<file path="src/rtl/ctrl_cmd_driver.sv">
// Control-interface initiator: queues {len, word} commands and drives each beat as a one-cycle enable strobe.
// Latency: a push into an empty queue strobes enable two edges later; cmd_ready drops only when the queue is full.
module ctrl_cmd_driver #(
  parameter int DEPTH = 4,
  parameter int GAP   = 1
) (
  input  logic                         clk,
  input  logic                         reset,
  input  logic                         cmd_valid,
  output logic                         cmd_ready,
  input  logic [31:0]                  cmd_word,
  input  logic [3:0]                   cmd_len,
  output logic                         enable,
  output logic [7:0]                   op_code,
  output logic [7:0]                   address,
  output logic [15:0]                  data,
  output logic                         busy,
  output logic                         done,
  output logic [$clog2(DEPTH+1)-1:0]   fifo_count
);

  localparam int AW = $clog2(DEPTH);
  localparam int CW = $clog2(DEPTH + 1);
  localparam int GW = (GAP > 1) ? $clog2(GAP) : 1;

  typedef enum logic [1:0] {
    S_IDLE  = 2'd0,
    S_DRIVE = 2'd1,
    S_GAP   = 2'd2
  } state_t;

  typedef struct packed {
    logic [3:0]  len;
    logic [7:0]  op;
    logic [7:0]  addr;
    logic [15:0] data;
  } cmd_t;

  cmd_t          mem_q [DEPTH];
  logic [AW-1:0] wr_ptr_q, wr_ptr_d;
  logic [AW-1:0] rd_ptr_q, rd_ptr_d;
  logic [CW-1:0] count_q, count_d;

  state_t        state_q, state_d;
  logic          enable_q, enable_d;
  logic          done_q, done_d;
  logic [7:0]    op_q, op_d;
  logic [7:0]    addr_q, addr_d;
  logic [15:0]   data_q, data_d;
  logic [3:0]    beats_q, beats_d;
  logic [GW-1:0] gap_q, gap_d;

  logic full, empty, push, pop, load, step;
  cmd_t head, cmd_in;

  assign full      = (count_q == CW'(DEPTH));
  assign empty     = (count_q == '0);
  assign cmd_ready = !full;
  assign push      = cmd_valid && !full;
  assign head      = mem_q[rd_ptr_q];
  assign cmd_in    = '{len: cmd_len, op: cmd_word[31:24], addr: cmd_word[23:16], data: cmd_word[15:0]};

  always_comb begin
    wr_ptr_d = wr_ptr_q;
    rd_ptr_d = rd_ptr_q;
    count_d  = count_q;
    if (push) begin
      wr_ptr_d = (wr_ptr_q == AW'(DEPTH - 1)) ? '0 : wr_ptr_q + 1'b1;
    end
    if (pop) begin
      rd_ptr_d = (rd_ptr_q == AW'(DEPTH - 1)) ? '0 : rd_ptr_q + 1'b1;
    end
    case ({push, pop})
      2'b10:   count_d = count_q + CW'(1);
      2'b01:   count_d = count_q - CW'(1);
      default: count_d = count_q;
    endcase
  end

  // load = pop a new command and present its first beat; step = next beat of the current burst
  always_comb begin
    state_d  = state_q;
    enable_d = enable_q;
    done_d   = done_q;
    op_d     = op_q;
    addr_d   = addr_q;
    data_d   = data_q;
    beats_d  = beats_q;
    gap_d    = gap_q;
    pop      = 1'b0;
    load     = 1'b0;
    step     = 1'b0;

    case (state_q)
      S_IDLE: begin
        if (!empty) load = 1'b1;
      end
      S_DRIVE: begin
        if (GAP > 0) begin
          enable_d = 1'b0;
          done_d   = 1'b0;
          gap_d    = GW'(GAP - 1);
          state_d  = S_GAP;
        end else if (beats_q != 4'd0) begin
          step = 1'b1;
        end else if (!empty) begin
          load = 1'b1;
        end else begin
          enable_d = 1'b0;
          done_d   = 1'b0;
          state_d  = S_IDLE;
        end
      end
      S_GAP: begin
        if (gap_q != '0) begin
          gap_d = gap_q - 1'b1;
        end else if (beats_q != 4'd0) begin
          step = 1'b1;
        end else if (!empty) begin
          load = 1'b1;
        end else begin
          state_d = S_IDLE;
        end
      end
      default: begin
        enable_d = 1'b0;
        done_d   = 1'b0;
        state_d  = S_IDLE;
      end
    endcase

    if (load) begin
      pop      = 1'b1;
      op_d     = head.op;
      addr_d   = head.addr;
      data_d   = head.data;
      beats_d  = (head.len == 4'd0) ? 4'd0 : head.len - 4'd1;
      done_d   = (head.len <= 4'd1);
      enable_d = 1'b1;
      state_d  = S_DRIVE;
    end

    if (step) begin
      addr_d   = addr_q + 8'd1;
      beats_d  = beats_q - 4'd1;
      done_d   = (beats_q == 4'd1);
      enable_d = 1'b1;
      state_d  = S_DRIVE;
    end
  end

  // Storage needs no reset: the pointers and count define which entries are live.
  always_ff @(posedge clk) begin
    if (push) mem_q[wr_ptr_q] <= cmd_in;
  end

  always_ff @(posedge clk or posedge reset) begin
    if (reset) begin
      wr_ptr_q <= '0;
      rd_ptr_q <= '0;
      count_q  <= '0;
      state_q  <= S_IDLE;
      enable_q <= 1'b0;
      done_q   <= 1'b0;
      op_q     <= 8'hff;
      addr_q   <= 8'hff;
      data_q   <= 16'hffff;
      beats_q  <= 4'd0;
      gap_q    <= '0;
    end else begin
      wr_ptr_q <= wr_ptr_d;
      rd_ptr_q <= rd_ptr_d;
      count_q  <= count_d;
      state_q  <= state_d;
      enable_q <= enable_d;
      done_q   <= done_d;
      op_q     <= op_d;
      addr_q   <= addr_d;
      data_q   <= data_d;
      beats_q  <= beats_d;
      gap_q    <= gap_d;
    end
  end

  assign enable     = enable_q;
  assign done       = done_q;
  assign op_code    = op_q;
  assign address    = addr_q;
  assign data       = data_q;
  assign fifo_count = count_q;
  assign busy       = (state_q != S_IDLE) || (count_q != '0);

endmodule

</file>
<file path="config.mk">
export PLATFORM = ihp-sg13g2
export DESIGN_NAME = ctrl_cmd_driver
export DESIGN_NICKNAME = d
export VERILOG_FILES = /design/src/rtl/ctrl_cmd_driver.sv
export SDC_FILE = /design/constraint.sdc
export NUM_CORES = 1
export LEC_CHECK = 0
export BUFFER_PORTS_ARGS = -buffer_cell sg13g2_buf_2
export CORE_MARGIN = 25
export CORE_UTILIZATION = 50
export CTS_CLUSTER_SIZE = 4
export DETAILED_ROUTE_END_ITERATION = 10
export HOLD_SLACK_MARGIN = 0.05
export PLACE_DENSITY = 0.72
export SYNTH_ARGS = -nofsm -noshare
export SYNTH_HDL_FRONTEND = slang
export SYNTH_SLANG_ARGS = --single-unit
</file>
<file path="constraint.sdc">
create_clock -name clk -period 1.7 [get_ports clk]
set_input_delay 0.085 -clock clk [delete_from_list [all_inputs] [get_ports clk]]
set_output_delay 0.085 -clock clk [all_outputs]
set_load 0.02 [all_outputs]
</file>
==> results of run 1 <==
-- cells by family after synthesis --
| kind of cell | after synthesis | synth area share |
|---|---|---|
| XOR/XNOR | 6 | 0.00546 |
| buffers and inverters | 84 | 0.0647 |
| AO/OA/AOI/OAI | 56 | 0.0351 |
| multiplexers | 186 | 0.257 |
| flip-flops | 191 | 0.587 |
| AND/OR/NAND/NOR | 86 | 0.0507 |
| other | 1 | 0.000455 |
-- where the power goes --
group / internal, mW / switching, mW / total, mW
clock network: 2.79 / 1.36 / 4.15
registers: 9.22 / 0.865 / 10.1
logic: 3.23 / 2.40 / 5.63
total: 15.2 / 4.63 / 19.9
-- layout make-up --
type                            count  area [um2]  share of cell area
Clock buffer                       49        1500              0.0770
Clock inverter                      1        5.44            0.000279
Inverter                           44         240              0.0123
Multi-Input combinational cell    334        5550               0.284
Sequential cell                   191        9360               0.479
Tie cell                          144        1050              0.0535
Timing Repair Buffer              176        1840              0.0940
-- cells in the mapped netlist, types with 5 or more instances --
library cell / n
a21oi_1: 28
a22oi_1: 5
buf_4: 7
buf_8: 25
dfrbpq_1: 191
inv_1: 44
mux2_1: 148
mux4_1: 36
nand2_1: 6
nand2b_1: 5
nand3_1: 5
nor2_1: 33
o21ai_1: 14
or3_1: 5
xnor2_1: 5
-- routing by layer --
metal,routed length (um),track usage
Metal4,142,0
Metal3,11900,0.113
Metal2,14700,0.171
Metal5,0,0
-- sequential cells by signal, indices dropped and copies added, names as in the netlist --
register,flops
fifo_count,3
address,8
data,16
wr_ptr_q,2
done,1
enable,1
rd_ptr_q,2
mem_q,144
beats_q,4
op_code,8
state_q,2
-- critical path, stage by stage (launching register included) --
cell,delay [ns]
dfrbpq_1,0.22
or4_1,0.30
a221oi_1,0.24
buf_8,0.14
buf_1,0.16
buf_1,0.19
nor2_1,0.06
a21oi_1,0.07
-- final timing paths --
check	from	to	slack [ns]	depth (start not counted)
hold / removal	reset	state_q[0]$_DFFE_PP0P_	0.13	2
max in group asynchronous	reset	fifo_count[2]$_DFFE_PP0P_	1.16	4
hold reg to reg	state_q[0]$_DFFE_PP0P_	enable$_DFFE_PP0P_	0.26	1
setup / recovery	beats_q[0]$_DFFE_PP0P_	data[14]$_DFFE_PP1P_	0.19	7
setup reg to reg	beats_q[0]$_DFFE_PP0P_	data[14]$_DFFE_PP1P_	0.19	7
min in group clk	state_q[0]$_DFFE_PP0P_	enable$_DFFE_PP0P_	0.26	1
-- timing repair --
item / CTS / global route
endpoints found under the hold margin: 147 / 0
hold buffers: 37 / 0
gates resized for setup: 0 / 0
==> reports/metrics.csv, run 1 <==
stage;metric;value;unit
outcome;outcome;complete, but fails checks;
outcome;violations;max-fanout violations;
cts;cts_root_buffer;buf_8;
cells_and_area;nFillCells;1423;
worst_setup_path;cp_data_arrival_time;1.75;ns
place;place.detailed.instances;852;
hold_path;worst_hold_path_type;input port to async pin;
place;placed_area;17400;um2
sta;setup_viol_count_final;0;
cells_and_area;final_common_cell;dfrbpq_1;
place;dp.final_hpwl;20.3;mm
pwr;worst_ir_drop_vdd;0.0332;V
cells_and_area;num_antenna_cells;0;
yosys;synth_top_area_cell;dfrbpq_1;
place;preCtsSetupSlack;0.189;ns
cells_and_area;syn_to_final_growth;22.5;%
sta;worst_slack;0.194;ns
yosys;ys_seq_area_frac;0.587;
yosys;synthesis.instances;610;
grt;grt_antenna_before_repair;0;
die;floorplan.die.width;229;um
pwr;power.leakage;871;nW
worst_setup_path;critPathKind;flip-flop to flip-flop;
sta;tns;0;ns
sta;fin_skew;0.00414;ns
worst_setup_path;worst-path-max-fanout;8;
place;gpl.final_weighted_congestion;0.519;
routing;detail_route.vias_per_cell;5.73;
cts;cts_post_setup_buffers_inserted;0;
cts;insertion_delay;0.37;ns
cells_and_area;drive_above_1_share;0.171;
die;top_level_ports;78;
yosys;synth.area.top_cells;dfrbpq_1 59%, mux2_1 17%, mux4_1 8.6%;
sta;drv_fanout;1;
yosys;synthesis.yosys.warnings;1;
yosys;syn_area_per_cell;26.1;um2
cells_and_area;post_layout_nonfiller_instances;939;
grt;maximum_number_of_pins_on_one_net_before_global_route_repair;17;
cts;cts-buffers-inserted;49;
routing;number_of_optimization_iterations_in_the_first_detailed_route_pass;4;
pwr;power.total;19.9;mW
die;die_y;229;um
grt;global_route.usage.total;0.0694;
cts;clockBufferDepth;3;
cts;cts_num_sinks;191;
grt;via_count_of_the_first_global_routing_pass;6058;
worst_setup_path;critical_path.startpoint_type;flip-flop;
sta;max_freq;664;MHz
routing;finalWirelength;26.7;mm
sta;worst_slew_pin_slew;0.402;ns
worst_setup_path;worst_ep_required_time;1.94;ns
cells_and_area;mostFrequentLayoutCells;191 x dfrbpq_1, 148 x mux2_1, 144 x tiehi;
yosys;yosysUniqueCellTypes;41;
sta;period_minus_slack;1.51;ns
cells_and_area;finish.utilization;0.631;
die;rows;46;
sta;max_slew_margin;0.840;
yosys;synth.top_cell.area_share;0.587;
sta;final-max-slew-violation-count;0;
yosys;netlist_area;16000;um2
worst_setup_path;worstSetupEndpointType;flip-flop;
routing;drt-initial-drc-count;210;
die;floorplan.die_area;52300;um2
yosys;post_synthesis_sequential_element_count;191;
die;n_tap_cell;0;
routing;drc;0;
sta;hold_ws;0.134;ns
routing;wl_per_cell;28.5;um
routing;final_antenna_net_count;0;
cells_and_area;final_cell_area;19500;um2
sta;rsz0062_at_grt;false;
die;starting_density;0.515;
grt;grt_pass1_wl;41.7;mm
place;io_buffers;77;
routing;route.vias.total;5384;
cts;clock_tree.htree_level_count;5;
job;max-cap-violations;0;
pwr;power_density;1020;nW/um2
yosys;ys_dominant_reg_cell;dfrbpq_1;
cts;worst_setup_hold_path_clk_slew;0.03;ns
sta;hold_violations;0;
cts;cts_tree;done;
cells_and_area;finish.net_count;979;
sta;crit_share_post_route;0.886;
die;core_region_area;31000;um2
grt;grt.overflow.total;0;
No activity file was read; power rests on OpenSTA's default activity.
==> run 2, diff against run 1 <==
--- a/config.mk
+++ b/config.mk
@@ -5,13 +5,15 @@
 export SDC_FILE = /design/constraint.sdc
 export NUM_CORES = 1
 export LEC_CHECK = 0
+export ABC_AREA = 1
 export BUFFER_PORTS_ARGS = -buffer_cell sg13g2_buf_2
+export CORE_ASPECT_RATIO = 0.8
 export CORE_MARGIN = 25
 export CORE_UTILIZATION = 50
 export CTS_CLUSTER_SIZE = 4
 export DETAILED_ROUTE_END_ITERATION = 10
 export HOLD_SLACK_MARGIN = 0.05
-export PLACE_DENSITY = 0.72
+export PLACE_DENSITY_LB_ADDON = 0.2
 export SYNTH_ARGS = -nofsm -noshare
 export SYNTH_HDL_FRONTEND = slang
 export SYNTH_SLANG_ARGS = --single-unit
==> reports/metrics.csv, run 2 <==
stage;metric;value;unit
yosys;synthesis.yosys.warnings;1;
sta;setup_viol_count_final;0;
die;floorplan.die.width;254;um
place;place.detailed.instances;1246;
die;die_y;213;um
routing;route.vias.total;7039;
cells_and_area;top_register;mem_q;
cells_and_area;final_common_cell;nand2_1;
grt;grt-busiest-layer;Metal2;
pwr;worst_ir_drop_vdd;0.0189;V
routing;number_of_optimization_iterations_in_the_first_detailed_route_pass;4;
grt;grt_pass1_wl;45.9;mm
cts;cts_root_buffer;buf_8;
worst_setup_path;rr_worst_depth;9;
grt;grt_antenna_before_repair;0;
pwr;seq_power_share;0.507;
sta;max_freq;710;MHz
cts;cts_post_setup_buffers_inserted;0;
yosys;synth_top_area_cell;dfrbpq_1;
routing;drc;0;
cts;clock_tree.htree_level_count;5;
place;placed_area;18100;um2
sta;fin_skew;0.00384;ns
grt;via_count_of_the_first_global_routing_pass;7257;
yosys;synthesis.instances;980;
cts;clockBufferDepth;3;
sta;hold_ws;0.171;ns
place;dp.final_hpwl;22.1;mm
sta;max_slew_margin;0.856;
yosys;ys_seq_area_frac;0.562;
worst_setup_path;worst_ep_required_time;1.94;ns
hold_path;worst_hold_path_type;input port to async pin;
pwr;power_density;957;nW/um2
pwr;clock_network_fraction_of_total_power;0.215;
yosys;synth.most_common_cell;nand2_1;
yosys;netlist_area;16600;um2
die;n_tap_cell;0;
routing;finalWirelength;29.0;mm
cells_and_area;flip_flop_count_of_the_largest_register_all_copies_and_words_added;144;
yosys;synth.area.top_cells;dfrbpq_1 56%, o21ai_1 12%, nand2_1 9.9%;
sta;period_minus_slack;1.41;ns
sta;worst_slack;0.291;ns
grt;global_route.usage.metal2;0.171;
yosys;syn_area_per_cell;17.0;um2
sta;worst_slew_pin_slew;0.360;ns
worst_setup_path;critPathKind;flip-flop to flip-flop;
grt;grt.overflow.total;0;
job;max-cap-violations;0;
place;gpl.final_weighted_congestion;0.499;
pwr;power.leakage;875;nW
cells_and_area;final_cell_area;20200;um2
die;top_level_ports;78;
cells_and_area;num_antenna_cells;0;
worst_setup_path;critical_path.startpoint_type;flip-flop;
place;io_buffers;77;
pwr;p_int;14.0;mW
routing;detail_route.vias_per_cell;5.28;
pwr;comb_power_frac;0.278;
cells_and_area;nFillCells;1697;
worst_setup_path;worstSetupEndpointType;flip-flop;
grt;maximum_number_of_pins_on_one_net_before_global_route_repair;17;
grt;global_route.usage.total;0.0715;
routing;drt-initial-drc-count;266;
cells_and_area;syn_to_final_growth;21.3;%
cts;worst_setup_hold_path_clk_slew;0.03;ns
pwr;switching_share;0.275;
routing;final_antenna_net_count;0;
grt;gr-usage-metal4;0;
routing;wl_per_cell;21.8;um
worst_setup_path;cp_data_arrival_time;1.65;ns
sta;crit_share_post_route;0.829;
sta;drv_fanout;1;
worst_setup_path;worst-path-max-fanout;7;
sta;hold_violations;0;
cells_and_area;finish.net_count;1373;
cts;insertion_delay;0.37;ns
sta;tns;0;ns
cts;cts-buffers-inserted;49;
cells_and_area;drive_above_1_share;0.123;
die;floorplan.die_area;54100;um2
yosys;top_cells_by_count_synth;227 x nand2_1, 215 x o21ai_1, 191 x dfrbpq_1;
cts;cts_num_sinks;191;
yosys;yosysUniqueCellTypes;28;
pwr;power_switching;5.32;mW
place;preCtsSetupSlack;0.322;ns
yosys;post_synthesis_sequential_element_count;191;
sta;final-max-slew-violation-count;0;
die;starting_density;0.516;
cells_and_area;post_layout_nonfiller_instances;1333;
outcome;violations;max-fanout violations;
yosys;ys_dominant_reg_cell;dfrbpq_1;
yosys;synth.top_cell.area_share;0.562;
grt;grt_util_metal3;0.120;
die;rows;42;
outcome;outcome;complete, but fails checks;
cells_and_area;mostFrequentLayoutCells;227 x nand2_1, 215 x o21ai_1, 191 x dfrbpq_1;
cts;cts_tree;done;
sta;rsz0062_at_grt;false;
die;core_region_area;32200;um2
==> run 2: final timing paths <==
| path | from | endpoint | slack, ns |
|---|---|---|---|
| setup / recovery | fifo_count[0]$_DFFE_PP0P_ | mem_q[3][6]$_DFFE_PP_ | 0.29 |
| hold / removal | reset | data[11]$_DFFE_PP1P_ | 0.17 |
| setup reg to reg | fifo_count[0]$_DFFE_PP0P_ | mem_q[3][6]$_DFFE_PP_ | 0.29 |
| hold reg to reg | state_q[1]$_DFFE_PP0P_ | state_q[1]$_DFFE_PP0P_ | 0.28 |
| max in group asynchronous | reset | beats_q[2]$_DFFE_PP0P_ | 1.16 |
| min in group clk | state_q[1]$_DFFE_PP0P_ | state_q[1]$_DFFE_PP0P_ | 0.28 |
==> run 2: final cells by class <==
type | count | area, um2 | share of cell area
sequential | 191 | 9360 | 0.464
multi-input combinational | 609 | 5410 | 0.268
timing repair buffer | 222 | 2190 | 0.109
clock buffer | 49 | 1500 | 0.0746
tie | 144 | 1050 | 0.0518
inverter | 117 | 670 | 0.0332
clock inverter | 1 | 5.44 | 0.000270
==> run 2: cell families after synthesis <==
| family | after synthesis | share of synthesized area |
|---|---|---|
| simple gates | 290 | 0.134 |
| compound gates | 288 | 0.158 |
| flops | 191 | 0.562 |
| buf+inv | 179 | 0.112 |
| mux | 25 | 0.0273 |
| xor+xnor | 6 | 0.00524 |
| other cells | 1 | 0.000436 |
==> run 2: power groups by stage <==
stage | clock network, mW | logic, mW | registers (mW)
2_1_floorplan | 0 | 4.44 | 9.63
3_3_place_gp | 0 | 5.25 | 9.81
3_5_place_dp | 0 | 5.36 | 9.85
4_1_cts | 4.20 | 5.45 | 9.80
5_1_grt | 4.38 | 6.11 | 9.93
6_report | 4.16 | 5.37 | 9.79
==> run 2: timing repair <==
action / 4_1_cts / 5_1_grt
hold endpoints to repair: 147 / 0
hold buffers: 37 / 0
resized for setup: 0 / 0
==> run 2: critical path: stages (launching register included) <==
cell	delay (ns)
dfrbpq_1	0.22
nor2_2	0.09
nand2_2	0.05
nand2_2	0.11
inv_4	0.06
nand3_1	0.31
buf_8	0.18
buf_1	0.13
nand2_1	0.07
o21ai_1	0.07
==> run 2: metrics by stage <==
stage	utilization	power, mW
3_3_place_gp	0.560	15.1
5_1_grt	0.626	20.4
6_report	0.626	19.3
2_1_floorplan	-	14.1
3_5_place_dp	0.560	15.2
4_1_cts	0.626	19.5
==> run 2: metal layers <==
layer / wire, um / share of wire
Metal2: 15600 / 0.54
Metal3: 13100 / 0.45
Metal4: 320 / 0.011
Metal5: 5 / 0.00017
==> run 3, diff against run 2 <==
==> constraint.sdc (replaced) <==
create_clock -name clk -period 1.18 [get_ports clk]
set_input_delay 0.059 -clock clk [delete_from_list [all_inputs] [get_ports clk]]
set_output_delay 0.059 -clock clk [all_outputs]
set_load 0.02 [all_outputs]
==> reports/metrics.csv, run 3 (same netlist as run 2, synthesis figures left out) <==
stage;metric;value;unit
pwr;power.leakage;859;nW
grt;via_count_of_the_first_global_routing_pass;7471;
cts;insertion_delay;0.37;ns
sta;crit_share_post_route;0.926;
worst_setup_path;rr_worst_depth;7;
worst_setup_path;reg2reg_setup_slack;0.09;ns
hold_path;worst_hold_path_type;input port to async pin;
pwr;power_density;1380;nW/um2
die;n_tap_cell;0;
cells_and_area;nFillCells;1644;
worst_setup_path;worst_ep_required_time;1.43;ns
place;preCtsSetupSlack;-0.0591;ns
cells_and_area;seq_area;9360;um2
routing;drt-initial-drc-count;233;
sta;max_freq;915;MHz
routing;wl_metal2;16.0;mm
sta;drv_fanout;1;
routing;number_of_optimization_iterations_in_the_first_detailed_route_pass;4;
cells_and_area;finish.net_count;1393;
routing;drc;0;
cts;cts_root_buffer;buf_8;
grt;grt.overflow.total;0;
routing;highest_layer;Metal4;
place;gpl.final_weighted_congestion;0.499;
cts;worst_setup_hold_path_clk_slew;0.03;ns
die;core_region_area;32200;um2
cts;cts_tree;done;
place;dp.final_hpwl;22.2;mm
routing;metal4_length;418;um
outcome;outcome;complete, but fails checks;
worst_setup_path;timing.rr.end;op_code[4]$_DFFE_PP1P_;
outcome;violations;max-fanout violations;
cts;clockBufferDepth;3;
routing;final_antenna_net_count;0;
cells_and_area;drive_above_1_share;0.155;
routing;metal3_length;12.8;mm
pwr;power.total;28.6;mW
cts;cts_num_sinks;191;
pwr;worst_ir_drop_vdd;0.0638;V
grt;global_route.usage.total;0.0727;
cells_and_area;post_layout_nonfiller_instances;1353;
worst_setup_path;crit_end;op_code[4]$_DFFE_PP1P_;
cells_and_area;num_antenna_cells;0;
worst_setup_path;cp_data_arrival_time;1.34;ns
routing;route.vias.total;7075;
worst_setup_path;worstSetupStartpoint;rd_ptr_q[0]$_DFFE_PP0P_;
cells_and_area;multiInputGateArea;5410;um2
sta;setup_viol_count_final;0;
cells_and_area;flip_flop_count_of_the_largest_register_all_copies_and_words_added;144;
die;top_level_ports;78;
place;io_buffers;77;
cells_and_area;mostFrequentLayoutCells;227 x nand2_1, 215 x o21ai_1, 190 x dfrbpq_1;
place;place.detailed.instances;1260;
die;rows;42;
worst_setup_path;worstSetupEndpointType;flip-flop;
routing;finalWirelength;29.3;mm
cts;cts-buffers-inserted;49;
cells_and_area;syn_to_final_growth;24.3;%
worst_setup_path;critical_path.startpoint_type;flip-flop;
sta;final-max-slew-violation-count;0;
cts;clock_tree.htree_level_count;5;
routing;detail_route.vias_per_cell;5.23;
worst_setup_path;worst-path-max-fanout;8;
job;max-cap-violations;0;
die;floorplan.die_area;54100;um2
sta;rsz0062_at_grt;true;
sta;fin_skew;0.00865;ns
die;starting_density;0.516;
cells_and_area;finish.utilization;0.641;
grt;grt_pass1_wl;47.0;mm
sta;worst_slack;0.0874;ns
sta;max_slew_margin;0.854;
sta;worst_slew_pin_slew;0.366;ns
routing;wl_per_cell;21.6;um
sta;hold_violations;0;
die;floorplan.die.width;254;um
cells_and_area;top_register;mem_q;
grt;maximum_number_of_pins_on_one_net_before_global_route_repair;17;
cells_and_area;final_common_cell;nand2_1;
grt;grt_antenna_before_repair;0;
worst_setup_path;rr_startpoint;rd_ptr_q[0]$_DFFE_PP0P_;
die;die_y;213;um
worst_setup_path;critPathKind;flip-flop to flip-flop;
sta;period_minus_slack;1.09;ns
run 3: cell count changes in the layout (fill, tap and decap cells not counted), sizes merged:
cell,change
buf,+20
run 3: layer usage:
| metal | global-route usage | vias up |
|---|---|---|
| Metal5 | 0 | - |
| Metal4 | 0 | 0 |
| Metal3 | 0.118 | 88 |
| Metal2 | 0.179 | 3036 |
| Metal1 | - | 3951 |
run 3: power breakdown:
part / total (mW) / internal (mW) / switching (mW)
combinational: 8.57 / 3.67 / 4.90
sequential: 14.1 / 13.1 / 0.978
clock: 5.99 / 4.02 / 1.96
run 3: cell type report:
cell class,instances,area share
Timing Repair Buffer,242,0.130
Clock inverter,1,0.000263
Multi-Input combinational cell,609,0.261
Inverter,117,0.0327
Clock buffer,49,0.0728
Tie cell,144,0.0506
Sequential cell,191,0.453
run 3: how the worst min path moves through the flow:
stage                           startpoint                      end  cells after the start
floorplan                        cmd_valid  wr_ptr_q[0]$_DFFE_PP0P_                      2
global placement    mem_q[3][10]$_DFFE_PP_   mem_q[3][10]$_DFFE_PP_                      2
detailed placement   mem_q[1][0]$_DFFE_PP_    mem_q[1][0]$_DFFE_PP_                      2
CTS                                  reset  rd_ptr_q[1]$_DFFE_PP0P_                      2
global route                         reset  rd_ptr_q[1]$_DFFE_PP0P_                      2
finish                               reset  rd_ptr_q[1]$_DFFE_PP0P_                      2
run 3: timing repair:
item,CTS,global route
endpoints found under the setup margin,27,37
hold buffers,37,0
endpoints found under the hold margin,146,0
gates resized for setup,0,10
pin swaps,0,2
setup buffers,3,3
run 3: stage by stage:
| step | TNS [ns] | hold WS (ns) | area (um2) |
|---|---|---|---|
| after floorplan | 0 | 0.211 | 17700 |
| after global placement | -0.0761 | 0.277 | 18500 |
| after detailed placement | -1.07 | 0.280 | 18500 |
| after CTS | 0 | 0.220 | 20600 |
| after global routing | -0.00922 | 0.219 | 20700 |
| final | 0 | 0.212 | 20700 |
run 3: critical path, cell delays in order, from the launching register on:
cell	delay [ns]
dfrbpq_1	0.19
buf_8	0.10
buf_2	0.13
buf_1	0.17
mux2_1	0.19
a21oi_1	0.08
nand2_1	0.07
o21ai_1	0.04
